## src/rtl/pfd_pkg.sv

```systemverilog
// Shared types and constants for the phase-frequency detector.
package pfd_pkg;

    typedef enum logic [1:0] {
        PFD_IDLE = 2'd0,
        PFD_UP   = 2'd1,
        PFD_DOWN = 2'd2
    } pfd_state_t;

    localparam int PFD_SYNC_STAGES  = 2;
    // clk edges from the first edge sampling an input high to up/down rising
    localparam int PFD_EDGE_LATENCY = 3;

endpackage

```

## src/rtl/phase_freq_detector_if.sv

```systemverilog
// Detector bus: enable and the two async clocks in, loop-filter drive and status out.
interface phase_freq_detector_if #(
    parameter int WIDTH_W = 8
);
    logic                     enable;
    logic                     ref_in;
    logic                     fb_in;
    logic                     up;
    logic                     down;
    logic signed [WIDTH_W:0]  phase_err;
    logic                     phase_err_valid;
    logic                     cycle_slip;
    logic                     lock;

    modport master (
        output enable, ref_in, fb_in,
        input  up, down, phase_err, phase_err_valid, cycle_slip, lock
    );

    modport slave (
        input  enable, ref_in, fb_in,
        output up, down, phase_err, phase_err_valid, cycle_slip, lock
    );
endinterface

```

## src/rtl/phase_freq_detector_sync_edge_detect.sv

```systemverilog
// Synchronizer chain plus rising-edge pulse; both detector inputs use one copy each so
// their relative timing is preserved.
module sync_edge_detect
    import pfd_pkg::*;
(
    input  logic clk,
    input  logic rst_n,
    input  logic async_in,
    output logic edge_pulse
);
    localparam int LAST = PFD_SYNC_STAGES - 1;

    logic [LAST:0] sync_q, sync_d;
    logic [LAST:0] fill_q, fill_d;
    logic          dly_q, dly_d;
    logic          armed_q, armed_d;

    // fill_q tracks when the chain holds real samples, so the reset-value zeros
    // cannot arm the detector for an input that was high through reset
    always_comb begin
        sync_d    = sync_q;
        fill_d    = fill_q;
        sync_d[0] = async_in;
        fill_d[0] = 1'b1;
        for (int i = 1; i <= LAST; i++) begin
            sync_d[i] = sync_q[i-1];
            fill_d[i] = fill_q[i-1];
        end
        dly_d   = sync_q[LAST];
        armed_d = armed_q | (fill_q[LAST] & ~sync_q[LAST]);
    end

    assign edge_pulse = sync_q[LAST] & ~dly_q & armed_q;

    always_ff @(posedge clk or negedge rst_n) begin
        if (!rst_n) begin
            sync_q  <= '0;
            fill_q  <= '0;
            dly_q   <= 1'b0;
            armed_q <= 1'b0;
        end else begin
            sync_q  <= sync_d;
            fill_q  <= fill_d;
            dly_q   <= dly_d;
            armed_q <= armed_d;
        end
    end
endmodule

```

## src/rtl/phase_freq_detector.sv

```systemverilog
// Tri-state phase-frequency detector with signed per-interval phase error,
// cycle-slip pulse and lock qualification.
module phase_freq_detector
    import pfd_pkg::*;
#(
    parameter int WIDTH_W  = 8,
    parameter int LOCK_TOL = 2,
    parameter int LOCK_CNT = 16
) (
    input  logic                 clk,
    input  logic                 rst_n,
    phase_freq_detector_if.slave bus
);
    localparam int GOOD_W = $clog2(LOCK_CNT + 1);

    logic                    ref_edge, fb_edge;
    pfd_state_t              state_q, state_d;
    logic [WIDTH_W-1:0]      width_q, width_d, width_inc, close_mag;
    logic signed [WIDTH_W:0] err_q, err_d;
    logic                    valid_q, valid_d;
    logic                    slip_q, slip_d;
    logic                    lock_q, lock_d;
    logic [GOOD_W-1:0]       good_q, good_d;

    sync_edge_detect u_ref_sync (
        .clk        (clk),
        .rst_n      (rst_n),
        .async_in   (bus.ref_in),
        .edge_pulse (ref_edge)
    );

    sync_edge_detect u_fb_sync (
        .clk        (clk),
        .rst_n      (rst_n),
        .async_in   (bus.fb_in),
        .edge_pulse (fb_edge)
    );

    always_comb begin
        state_d   = state_q;
        width_d   = width_q;
        err_d     = err_q;
        valid_d   = 1'b0;
        slip_d    = 1'b0;
        good_d    = good_q;
        lock_d    = lock_q;
        close_mag = '0;
        width_inc = (&width_q) ? width_q : width_q + 1'b1;

        if (!bus.enable) begin
            // abort silently: no valid pulse, phase_err keeps its last value
            state_d = PFD_IDLE;
            width_d = '0;
            good_d  = '0;
            lock_d  = 1'b0;
        end else begin
            unique case (state_q)
                PFD_IDLE: begin
                    if (ref_edge && fb_edge) begin
                        valid_d = 1'b1;
                        err_d   = '0;
                    end else if (ref_edge) begin
                        state_d = PFD_UP;
                        width_d = WIDTH_W'(1);
                    end else if (fb_edge) begin
                        state_d = PFD_DOWN;
                        width_d = WIDTH_W'(1);
                    end
                end
                PFD_UP: begin
                    if (fb_edge) begin
                        valid_d   = 1'b1;
                        close_mag = width_q;
                        err_d     = $signed({1'b0, width_q});
                        if (ref_edge) begin
                            width_d = WIDTH_W'(1);
                        end else begin
                            state_d = PFD_IDLE;
                            width_d = '0;
                        end
                    end else begin
                        width_d = width_inc;
                        slip_d  = ref_edge;
                    end
                end
                PFD_DOWN: begin
                    if (ref_edge) begin
                        valid_d   = 1'b1;
                        close_mag = width_q;
                        err_d     = -$signed({1'b0, width_q});
                        if (fb_edge) begin
                            width_d = WIDTH_W'(1);
                        end else begin
                            state_d = PFD_IDLE;
                            width_d = '0;
                        end
                    end else begin
                        width_d = width_inc;
                        slip_d  = fb_edge;
                    end
                end
                default: begin
                    state_d = PFD_IDLE;
                    width_d = '0;
                end
            endcase

            if (slip_d) begin
                good_d = '0;
                lock_d = 1'b0;
            end else if (valid_d) begin
                if (int'(close_mag) <= LOCK_TOL) begin
                    if (int'(good_q) < LOCK_CNT) good_d = good_q + 1'b1;
                    if (int'(good_d) == LOCK_CNT) lock_d = 1'b1;
                end else begin
                    good_d = '0;
                    lock_d = 1'b0;
                end
            end
        end
    end

    always_ff @(posedge clk or negedge rst_n) begin
        if (!rst_n) begin
            state_q <= PFD_IDLE;
            width_q <= '0;
            err_q   <= '0;
            valid_q <= 1'b0;
            slip_q  <= 1'b0;
            good_q  <= '0;
            lock_q  <= 1'b0;
        end else begin
            state_q <= state_d;
            width_q <= width_d;
            err_q   <= err_d;
            valid_q <= valid_d;
            slip_q  <= slip_d;
            good_q  <= good_d;
            lock_q  <= lock_d;
        end
    end

    assign bus.up              = (state_q == PFD_UP);
    assign bus.down            = (state_q == PFD_DOWN);
    assign bus.phase_err       = err_q;
    assign bus.phase_err_valid = valid_q;
    assign bus.cycle_slip      = slip_q;
    assign bus.lock            = lock_q;
endmodule

```

## src/flat_wrapper.sv

```systemverilog
// flat-port wrapper written by rule: the top's interface ports become plain ports
module phase_freq_detector_flat import pfd_pkg::*;
#(
    parameter int WIDTH_W  = 8,
    parameter int LOCK_TOL = 2,
    parameter int LOCK_CNT = 16
)
  (clk, rst_n, bus_enable, bus_ref_in, bus_fb_in, bus_up, bus_down, bus_phase_err, bus_phase_err_valid, bus_cycle_slip, bus_lock);
  phase_freq_detector_if #(.WIDTH_W(WIDTH_W)) bus_i ();
  input  logic clk;
  input  logic rst_n;
  input wire logic [$bits(bus_i.enable)-1:0] bus_enable;
  input wire logic [$bits(bus_i.ref_in)-1:0] bus_ref_in;
  input wire logic [$bits(bus_i.fb_in)-1:0] bus_fb_in;
  output wire logic [$bits(bus_i.up)-1:0] bus_up;
  output wire logic [$bits(bus_i.down)-1:0] bus_down;
  output wire logic [$bits(bus_i.phase_err)-1:0] bus_phase_err;
  output wire logic [$bits(bus_i.phase_err_valid)-1:0] bus_phase_err_valid;
  output wire logic [$bits(bus_i.cycle_slip)-1:0] bus_cycle_slip;
  output wire logic [$bits(bus_i.lock)-1:0] bus_lock;
  assign bus_i.enable = bus_enable;
  assign bus_i.ref_in = bus_ref_in;
  assign bus_i.fb_in = bus_fb_in;
  assign bus_up = bus_i.up;
  assign bus_down = bus_i.down;
  assign bus_phase_err = bus_i.phase_err;
  assign bus_phase_err_valid = bus_i.phase_err_valid;
  assign bus_cycle_slip = bus_i.cycle_slip;
  assign bus_lock = bus_i.lock;
  phase_freq_detector #(.WIDTH_W(WIDTH_W), .LOCK_TOL(LOCK_TOL), .LOCK_CNT(LOCK_CNT)) u_core (.clk(clk), .rst_n(rst_n), .bus(bus_i));
endmodule
```

## config.mk

```make
export PLATFORM = asap7
export DESIGN_NAME = phase_freq_detector_flat
export DESIGN_NICKNAME = d
export VERILOG_FILES = /design/src/rtl/pfd_pkg.sv /design/src/rtl/phase_freq_detector_if.sv /design/src/rtl/phase_freq_detector_sync_edge_detect.sv /design/src/rtl/phase_freq_detector.sv /design/src/flat_wrapper.sv
export SDC_FILE = /design/constraint.sdc
export NUM_CORES = 1
export LEC_CHECK = 0
export ABC_AREA = 1
export BUFFER_PORTS_ARGS = -buffer_cell BUFx2_ASAP7_75t_R
export CAP_MARGIN = 20
export CELL_PAD_IN_SITES_DETAIL_PLACEMENT = 1
export CELL_PAD_IN_SITES_GLOBAL_PLACEMENT = 1
export CORE_MARGIN = 1
export CORE_UTILIZATION = 34
export CORNER = TC
export CTS_CLUSTER_DIAMETER = 20
export DETAILED_ROUTE_END_ITERATION = 12
export GPL_ROUTABILITY_DRIVEN = 0
export PLACE_DENSITY = 0.63
export SYNTH_ARGS = -nofsm -noshare
export SYNTH_HDL_FRONTEND = slang
export SYNTH_SLANG_ARGS = --single-unit
```

## constraint.sdc

```tcl
# times in ps, capacitances in fF
create_clock -name clk -period 876 [get_ports clk]
set_clock_uncertainty 20 [all_clocks]
set_input_delay 175.2 -clock clk [delete_from_list [all_inputs] [get_ports clk]]
set_output_delay 175.2 -clock clk [all_outputs]
set_load 1 [all_outputs]
```

======== Yosys cells after proc, flatten, opt, wreduce, memory -nomap -nowiden ========
Cells that the tools add are included.
W data, S select, Z words.
operators by class
  add/sub/neg operators ................... 3
  $lt $le $gt $ge ......................... 2
  equality and inequality tests ........... 14
  mux-type cells .......................... 52
  bitwise operators ....................... 12
  reductions and logical operators ........ 8
operator list
  cell                   count
  $mux W8                10
  $mux W5                9
  $mux W9                3
  $pmux W9 S3            1
  $pmux W8 S3            1
  $mux W1                16
  $mux W2                8
  $pmux W8 S2            1
  $ne A3 B3 Y1 const B   3
  $neg A8 Y9             1
  $add A8 B1 Y8 const B  1
  $le A8 B2 Y1 const B   1
  $reduce_and A8 Y1      1
  $and A1 B1 Y1          6
  $ne A2 B1 Y1 const B   3
  $ne A3 B2 Y1 const B   2
  $pmux W2 S3            1
  $reduce_and A6 Y1      1
  $add A5 B1 Y5 const B  1
  $eq A5 B5 Y1 const B   1
  $lt A5 B5 Y1 const B   1
  $reduce_and A5 Y1      1
  $ne A4 B2 Y1 const B   1
  $ne A4 B4 Y1 const B   1
  other kinds (11)       16
word-level totals
  bits in registers ....................... 39
  logic and storage cells ................. 106

======== Logic depth before layout (Yosys ltp) ========
Gate-level depths: netlist of run 1.
  word-level depth ........................ 17
  mapped depth ............................ 10

======== By module ========
A second synthesis of run 1 with hierarchy kept.
second synthesis, totals
  cells, all modules ...................... 233
  area, all modules ....................... 33.170 µm²
by module, submodules not included
  module               times used  cells each  area an instance (µm²)  sequential area each (µm²)
  phase_freq_detector  1           207         27.542                  10.235
  sync_edge_detect     2           13          2.814                   2.274

======== Worst setup path after synthesis of run 1 ========
No wires, ideal clock.
  path kind ............................... input port to flip-flop
  start ................................... input port bus_enable
  end ..................................... register u_core.good_q[0]
  library setup time ...................... 28.4 ps
  arrival time ............................ 293.3 ps
  path slack .............................. 534.3 ps
  stages on the path ...................... 4
  cells stage by stage .................... INVx1 AOI21x1 NAND3x1 OAI21x1
between the ends
  word-level cells in the longest chain between the ends .. 1
  elaborated cells on any way between the ends .. 2
RTL lines
  element                                                   line                        RTL
  from (decl)                                               flat_wrapper.sv:12          input wire logic [$bits(bus_i.enable)-1:0] bus_enable;
  $ne A3 B1 Y1 (no source line) or $mux W5 (tied branches)  n/a
  to (signal assigned)                                      phase_freq_detector.sv:138  good_q <= good_d;
  to (decl)                                                 phase_freq_detector.sv:23   logic [GOOD_W-1:0] good_q, good_d;
Several ways; a longest one is shown, not always the timed one.
A chain may end at the register's enable or synchronous reset.

======== Worst setup path after layout of run 1 ========
  start ................................... register u_core.state_q[0]
  end ..................................... output port bus_down
between the ends
  word-level cells in the longest chain between the ends .. 1
RTL lines
  element                 line                        RTL
  from (decl)             phase_freq_detector.sv:17   pfd_state_t state_q, state_d;
  from (signal assigned)  phase_freq_detector.sv:133  state_q <= state_d;
  $eq A2 B2 Y1            phase_freq_detector.sv:144  assign bus.down = (state_q == PFD_DOWN);
  to (decl)               flat_wrapper.sv:16          output wire logic [$bits(bus_i.down)-1:0] bus_down;
Every way passes these cells.

==> impl_metrics.env, run 1 <==
export IMPL_drive_gt1_share_pct=18.0
export IMPL_maxCapViolCount=0
export IMPL_slew_viol_final=0
export IMPL_critPathArrivalTime_ps=263
export IMPL_dr_max_layer_used="M5"
export IMPL_dp_cells=369
export IMPL_yosysUniqueCellTypes=28
export IMPL_wl_m4_um=21
export IMPL_dr_pass1_iters=2
export IMPL_synthesis_area_um2=33.8
export IMPL_die_h_um=12.0
export IMPL_drc=0
export IMPL_die_area_um2=143
export IMPL_boundaryPins=19
export IMPL_grt_pass1_wl_um=1020
export IMPL_drt_iter0_drc=33
export IMPL_grt_max_degree=38
export IMPL_whs_ps=23.9
export IMPL_hold_class="register to register"
export IMPL_end_kind="output pin"
export IMPL_worstSetupStartpointType="register"
export IMPL_coreArea_um2=96.6
export IMPL_die_w_um=12.0
export IMPL_worstMarginPinSlew_ps=163
export IMPL_wire_per_inst_um=1.59
export IMPL_rows=36
export IMPL_synthCells=247
export IMPL_cp_max_fo=10
export IMPL_floorplan_initialDensity_pct=35.0
export IMPL_yosysSeqAreaShare_pct=41.4
export IMPL_numCtsBuffers=5
export IMPL_cts_buffer_depth=2
export IMPL_h_tree_depth=2
export IMPL_outcome="completed"
export IMPL_final_common_cell="INVx1"
export IMPL_cts_setup_buffers=0
export IMPL_synth_warnings=1
export IMPL_holdBufCountCts=0
export IMPL_hold_violations=0
export IMPL_hpwl_um=473
export IMPL_routed_via_count=2141
export IMPL_period_needed_ps=458
export IMPL_num_antenna_cells=0
export IMPL_layout_common_cells="INVx1 (41), NAND2x1 (38), TIEHIx1 (38)"
export IMPL_ant_nets=0
export IMPL_wl_m3_um=314
export IMPL_grt_pass1_vias=2164
export IMPL_via_per_inst=5.68
export IMPL_setup_viol=0
export IMPL_syn_avg_cell_area_um2=0.137
export IMPL_path_clk_slew_ps=42
export IMPL_cts_sinks=37
export IMPL_clock_root_buffer="BUFx2"
export IMPL_wirelength_um=600
export IMPL_ctsResizeCount=0
export IMPL_final_setup_tns_ps=0
export IMPL_fin_crit_sh_pct=52.3
export IMPL_clock_fmax_mhz=2180
export IMPL_path_class="register to output pin"
export IMPL_tritoncts="done"
export IMPL_portBuffers=18
export IMPL_wl_m2_um=252
export IMPL_peakVddDrop_mv=0.617
export IMPL_ys_seq_elements=37
export IMPL_pwr_density_cell_nw_per_um2=2380
export IMPL_rsz0062_at_grt="false"
export IMPL_total_leakage_power_uw=0.0265
export IMPL_grt_overflow=0
export IMPL_insertion_delay_ps=57
export IMPL_final_cells=377
export IMPL_worstPathRequired_ps=681
export IMPL_area_growth_pct=14.9
export IMPL_gr_usage_all_layers_pct=5.32
export IMPL_nets=309
export IMPL_slew_headroom_pct=49.0
-- registers in the layout (all words and copies together) (netlist names), 2 cells and up --
name / flops
u_core.u_fb_sync.sync_q: 2
u_core.width_q: 8
u_core.u_ref_sync.sync_q: 2
u_core.good_q: 5
u_core.state_q: 2
u_core.bus.phase_err: 9
-- cell families (layout without fill, tap and decap cells) --
group	after synthesis	after routing	synth area share [%]
AND/OR/NAND/NOR	87	87	26.1
AO/OA/AOI/OAI	64	64	21.1
buffers and inverters	52	73	8.44
flip-flops	37	37	41.4
XOR/XNOR	6	6	2.84
other	1	38	0.129
-- metrics by stage --
stage               setup WS (ps)  total power [uW]  utilization [%]  area (um^2)
floorplan                     534              62.0                -         35.5
CTS                           415              94.1             40.2         38.9
detailed placement            478              67.4             39.6         38.2
finish                        418              92.6             40.2         38.9
global placement              480              67.3             39.6         38.2
global route                  407              97.0             40.2         38.9
-- Yosys cell counts --
cell	count	area, um^2
OAI21x1	34	3.97
OA22x2	1	0.146
INVx2	4	0.233
BUFx12f	1	0.262
AND4x1	1	0.102
AOI22x1	1	0.146
NOR2x1	18	1.57
NAND2x1	38	3.32
OA21x2	5	0.510
OAI22x1	2	0.292
OR5x1	2	0.233
NOR3x1	2	0.321
AOI21x1	8	0.933
AND2x2	2	0.175
NOR2x2	4	0.583
INVx5	2	0.204
TIEHIx1	1	0.0437
OR3x1	1	0.0875
DFFASRHQNx1	37	14.0
NAND2x2	3	0.437
AND3x1	6	0.525
OR2x2	2	0.175
BUFx2	3	0.219
BUFx6f	1	0.146
NAND3x1	8	1.28
INVx1	41	1.79
AO21x1	13	1.14
XOR2x2	6	0.962
-- worst max-delay path, cell delays in order (launching register included) --
cell and delay, ps:
DFFASRHQNx1 121, INVx5 26, NOR2x2 28, BUFx2 31
-- metal layers --
metal | track usage [%] | up-vias
M7 | 0 | -
M3 | 11.3 | 45
M2 | 11.7 | 1223
M4 | 1.49 | 17
M5 | 1.29 | 0
M1 | - | 856
M6 | 0 | 0
-- layout make-up --
| class | count | area [um^2] |
|---|---|---|
| timing repair buffer | 18 | 1.31 |
| clock inverter | 3 | 0.262 |
| fill | 632 | 57.7 |
| sequential | 37 | 14.0 |
| tap | 72 | 2.10 |
| tie | 38 | 1.66 |
| inverter | 47 | 2.23 |
| clock buffer | 5 | 0.365 |
| multi-input combinational | 157 | 16.9 |
-- final timing paths --
path,from,end,slack [ps],depth (start not counted)
max,u_core.state_q[0]$_DFFE_PN0P_,bus_down,418,3
min,u_core.u_ref_sync.sync_q[0]$_DFF_PN0_,u_core.u_ref_sync.sync_q[1]$_DFF_PN0_,24,1
max reg2reg,u_core.state_q[0]$_DFFE_PN0P_,u_core.bus.phase_err[7]$_DFFE_PN0P_,478,8
min reg2reg,u_core.u_ref_sync.sync_q[0]$_DFF_PN0_,u_core.u_ref_sync.sync_q[1]$_DFF_PN0_,24,1
max in group asynchronous,rst_n,u_core.bus.phase_err[1]$_DFFE_PN0P_,677,1
min in group asynchronous,rst_n,u_core.good_q[4]$_DFFE_PN0P_,124,1
-- power by group --
group          leakage (uW)  internal, uW  switching, uW
Combinational        0.0201          9.80           17.5
Sequential          0.00574          36.0           2.55
Clock              0.000648          7.61           19.1
Note: power is estimated with default switching activity, not from simulation.
==> run 2: changes to the inputs <==
Clock period 876 ps to 480 ps, I/O delays scaled along.
==> impl_metrics.env, run 2 (synthesis gave the netlist of run 1 again) <==
export IMPL_slew_viol_final=0
export IMPL_wire_per_inst_um=1.63
export IMPL_cp_max_fo=19
export IMPL_numCtsBuffers=5
export IMPL_clock_fmax_mhz=2560
export IMPL_cts_setup_buffers=0
export IMPL_coreArea_um2=96.6
export IMPL_critical_path_max_stage_delay_ps=123
export IMPL_num_antenna_cells=0
export IMPL_drive_gt1_share_pct=18.0
export IMPL_critPathArrivalTime_ps=409
export IMPL_worstPathRequired_ps=498
export IMPL_total_leakage_power_uw=0.0268
export IMPL_final_cell_area_um2=39.1
export IMPL_via_per_inst=5.69
export IMPL_fin_crit_sh_pct=81.5
export IMPL_peakVddDrop_mv=1.59
export IMPL_grt_overflow=0
export IMPL_setup_slack_ps=88.7
export IMPL_clock_root_buffer="BUFx2"
export IMPL_nets=309
export IMPL_die_w_um=12.0
export IMPL_final_setup_tns_ps=0
export IMPL_portBuffers=18
export IMPL_pwr_density_cell_nw_per_um2=4610
export IMPL_grt_max_degree=38
export IMPL_holdBufCountCts=0
export IMPL_drt_iter0_drc=25
export IMPL_dr_pass1_iters=3
export IMPL_area_growth_pct=15.5
export IMPL_cts_sinks=37
export IMPL_die_h_um=12.0
export IMPL_pre_cts_slack_ps=91.6
export IMPL_h_tree_depth=2
export IMPL_grt_pass1_vias=2104
export IMPL_period_needed_ps=391
export IMPL_rsz0062_at_grt="false"
export IMPL_ctsResizeCount=0
export IMPL_routed_via_count=2144
export IMPL_critical_path_cell_chain="NOR2x2 -> INVx2 -> NOR2x1 -> NOR2x2 -> NAND2x2 -> NAND2x2 -> NAND2x1 -> OAI21x1"
export IMPL_end_kind="register"
export IMPL_largest_reg_flops=9
export IMPL_hold_class="input port to register"
export IMPL_outcome="completed"
export IMPL_path_class="register to register"
export IMPL_slew_headroom_pct=47.6
export IMPL_path_clk_slew_ps=37
export IMPL_floorplan_initialDensity_pct=35.0
export IMPL_cp_slowest_cell="DFFASRHQNx1"
export IMPL_setup_viol=0
export IMPL_wirelength_um=614
export IMPL_worstMarginPinSlew_ps=168
export IMPL_rows=36
export IMPL_finalPower_uw=180
export IMPL_hold_violations=0
export IMPL_die_area_um2=143
export IMPL_ant_nets=0
export IMPL_worstSetupStartpointType="register"
export IMPL_tritoncts="done"
export IMPL_insertion_delay_ps=53
export IMPL_boundaryPins=19
export IMPL_maxCapViolCount=0
export IMPL_cts_buffer_depth=2
export IMPL_grt_pass1_wl_um=1030
export IMPL_hpwl_um=491
export IMPL_final_common_cell="INVx1"
export IMPL_drc=0
export IMPL_placed_area_um2=38.2
export IMPL_gr_usage_all_layers_pct=5.43
export IMPL_layout_common_cells="INVx1 (41), NAND2x1 (38), TIEHIx1 (38)"
run 2: cell types whose count changed in the layout (fill, tap and decap cells not counted), sizes merged:
cell	before	now
BUF	23	25
INV	50	48
run 2: power by group:
part	switching, uW	leakage, uW	total, uW	internal [uW]
clock	31.8	0.00101	59.4	27.6
combinational	32.4	0.0201	50.4	17.9
sequential	4.66	0.00574	70.4	65.7
run 2: critical path: cells and delay by family (launching register included):
| kind | cells | cell delay, ps |
|---|---|---|
| and+or+nand+nor | 6 | 182 |
| DFF | 1 | 123 |
| buffers and inverters | 1 | 29 |
| AOI/OAI and AO/OA | 1 | 12 |
run 2: cell type report:
type / count / area [um^2]
Fill cell: 622 / 57.5
Multi-Input combinational cell: 157 / 16.9
Sequential cell: 37 / 14.0
Inverter: 47 / 2.23
Tap cell: 72 / 2.10
Tie cell: 38 / 1.66
Timing Repair Buffer: 18 / 1.31
Clock buffer: 7 / 0.744
Clock inverter: 1 / 0.102
run 2: path summary, 6_finish.rpt:
check | from | to | slack, ps | cells after the start
max | u_core.state_q[0]$_DFFE_PN0P_ | u_core.bus.phase_err[7]$_DFFE_PN0P_ | 89 | 8
min | bus_fb_in | u_core.u_fb_sync.sync_q[0]$_DFF_PN0_ | 16 | 1
max reg2reg | u_core.state_q[0]$_DFFE_PN0P_ | u_core.bus.phase_err[7]$_DFFE_PN0P_ | 89 | 8
min reg2reg | u_core.u_ref_sync.fill_q[0]$_DFF_PN0_ | u_core.u_fb_sync.fill_q[1]$_DFF_PN0_ | 24 | 1
max in group asynchronous | rst_n | u_core.bus.phase_err[4]$_DFFE_PN0P_ | 355 | 1
min in group asynchronous | rst_n | u_core.good_q[1]$_DFFE_PN0P_ | 46 | 1
run 2: metrics by stage:
step | utilization (%) | cells | hold WS (ps)
floorplan | - | 284 | 26.6
global placement | 39.6 | 369 | 27.7
detailed placement | 39.6 | 369 | 27.2
CTS | 40.5 | 377 | 13.0
global route | 40.5 | 377 | 10.5
finish | 40.5 | 377 | 16.2
run 2: layer usage:
layer | track usage (%) | share of wire (%) | wire, um
M2 | 12.3 | 43 | 262
M3 | 11.3 | 51 | 311
M4 | 1.44 | 4.2 | 26
M5 | 1.26 | 2.3 | 14
M6 | 0 | 0 | 0
M7 | 0 | 0 | 0
==> run 3: changes to the inputs <==
Clock period 480 ps to 370 ps, I/O delays scaled along.
==> impl_metrics.env, run 3 (synthesis gave the netlist of run 1 again) <==
export IMPL_wl_m3_um=296
export IMPL_rsz0062_at_grt="false"
export IMPL_die_area_um2=143
export IMPL_critical_path_cell_chain="NOR2x1 -> NAND2x1 -> NOR2x1 -> NAND2x1 -> NAND2x2 -> NAND2x2 -> NAND2x1 -> OAI21x1"
export IMPL_cp_max_fo=18
export IMPL_path_clk_slew_ps=33
export IMPL_coreArea_um2=96.6
export IMPL_area_growth_pct=16.6
export IMPL_path_class="register to register"
export IMPL_wl_m4_um=26
export IMPL_clock_root_buffer="BUFx2"
export IMPL_cpMostUsedCell="NAND2x1"
export IMPL_end_kind="register"
export IMPL_pwr_density_cell_nw_per_um2=5620
export IMPL_largest_reg_flops=9
export IMPL_dp_cells=374
export IMPL_hold_class="input port to register"
export IMPL_ant_nets=0
export IMPL_switching_share_pct=39.4
export IMPL_num_antenna_cells=0
export IMPL_grt_overflow=0
export IMPL_critPathBufInv=0
export IMPL_slew_viol_final=0
export IMPL_setup_slack_ps=19.1
export IMPL_path_delay_family="simple AND/OR/NAND/NOR gates"
export IMPL_multi_input_area_um2=16.9
export IMPL_worstPathRequired_ps=385
export IMPL_internal_power_uw=134
export IMPL_drt_iter0_drc=27
export IMPL_clock_fmax_mhz=2850
export IMPL_dr_max_layer_used="M5"
export IMPL_pwr_share_clk_pct=28.7
export IMPL_nets=316
export IMPL_dr_pass1_iters=2
export IMPL_layout_common_cells="INVx1 (41), NAND2x1 (38), TIEHIx1 (38)"
export IMPL_boundaryPins=19
export IMPL_floorplan_initialDensity_pct=35.0
export IMPL_final_cells=383
export IMPL_via_per_inst=5.57
export IMPL_pwr_share_seq_pct=40.8
export IMPL_drc=0
export IMPL_maxCapViolCount=0
export IMPL_gr_usage_all_layers_pct=5.29
export IMPL_wire_per_inst_um=1.54
export IMPL_die_h_um=12.0
export IMPL_p_switching_uw=87.5
export IMPL_worstSetupStartpointType="register"
export IMPL_grt_pass1_wl_um=1000
export IMPL_final_common_cell="INVx1"
export IMPL_wl_m2_um=253
export IMPL_numCtsBuffers=5
export IMPL_insertion_delay_ps=54
export IMPL_portBuffers=18
export IMPL_die_w_um=12.0
export IMPL_tritoncts="done"
export IMPL_hpwl_um=464
export IMPL_setup_viol=0
export IMPL_ctsResizeCount=0
export IMPL_nFillCells=631
export IMPL_outcome="completed"
export IMPL_fin_crit_sh_pct=94.8
export IMPL_p_comb_share_pct=30.4
export IMPL_hold_violations=0
export IMPL_critPathArrivalTime_ps=366
export IMPL_regArea_um2=14.0
export IMPL_total_leakage_power_uw=0.0274
export IMPL_h_tree_depth=2
export IMPL_cts_sinks=37
export IMPL_period_needed_ps=351
export IMPL_pre_cts_slack_ps=20.6
export IMPL_drive_gt1_share_pct=19.6
export IMPL_cts_buffer_depth=2
export IMPL_worstMarginPinSlew_ps=165
export IMPL_final_setup_tns_ps=0
export IMPL_critical_path_max_stage_delay_ps=78
export IMPL_grt_pass1_vias=2113
export IMPL_grt_max_degree=38
export IMPL_slew_headroom_pct=48.5
export IMPL_rows=36
export IMPL_cp_slowest_cell="DFFASRHQNx1"
export IMPL_routed_via_count=2133
export IMPL_wirelength_um=590
export IMPL_peakVddDrop_mv=1.81
## run 3: changes by cell type in the layout (fill, tap and decap cells not counted), sizes merged
cell / delta
BUF: +6
## run 3: power by group through the flow
stage          combinational [uW]  sequential, uW  clock (uW)
2_1_floorplan                54.6            92.3           0
3_3_place_gp                 67.6            93.4           0
3_5_place_dp                 67.9            93.4           0
4_1_cts                      68.4            90.7        65.6
5_1_grt                      71.9            91.0        68.5
6_report                     67.5            90.6        63.8
## run 3: worst register-to-register path, stage by stage, from the launching register on
cell         delay (ps)
DFFASRHQNx1          78
NOR2x1               22
NAND2x1              43
NOR2x1               38
NAND2x1              26
NAND2x2              18
NAND2x2              50
NAND2x1              29
OAI21x1              11
## run 3: path summary, 6_finish.rpt
check	slack [ps]	to	startpoint	cells after the start
worst max-delay path	19	u_core.bus.phase_err[6]$_DFFE_PN0P_	u_core.u_fb_sync.sync_q[1]$_DFF_PN0_	8
min in group asynchronous	26	u_core.good_q[2]$_DFFE_PN0P_	rst_n	1
worst max register to register	19	u_core.bus.phase_err[6]$_DFFE_PN0P_	u_core.u_fb_sync.sync_q[1]$_DFF_PN0_	8
worst min-delay path	13	u_core.u_fb_sync.sync_q[0]$_DFF_PN0_	bus_fb_in	2
max in group asynchronous	269	u_core.bus.phase_err[3]$_DFFE_PN0P_	rst_n	1
worst min register to register	25	u_core.u_ref_sync.sync_q[1]$_DFF_PN0_	u_core.u_ref_sync.sync_q[0]$_DFF_PN0_	1
## run 3: stage by stage
stage | hold WS, ps | total power (uW) | utilization (%) | area [um^2]
finish | 13.3 | 222 | 40.9 | 39.5
global route | 8.57 | 231 | 40.9 | 39.5
CTS | 10.9 | 225 | 40.9 | 39.5
detailed placement | 27.3 | 161 | 40.1 | 38.7
global placement | 27.2 | 161 | 40.1 | 38.7
floorplan | 26.6 | 147 | - | 35.5
## run 3: area by class of cell
type	instances	area share [%]
inverters	47	5.65
repair buffers	25	4.80
well taps	72	5.32
flip-flops and latches	37	35.6
clock buffers	6	1.37
clock inverters	1	0.222
multi-input cells	157	42.9
tie cells	38	4.21
## run 3: per-layer routing
layer / vias up / GRT usage [%]
M1: 869 / -
M2: 1200 / 12.0
M3: 47 / 10.9
M4: 17 / 1.47
M5: 0 / 1.37
M6: 0 / 0
M7: - / 0
## run 3: repair_timing
action	CTS	global route
hold buffers	2	0
setup buffers	0	0
endpoints found under the hold margin	2	0
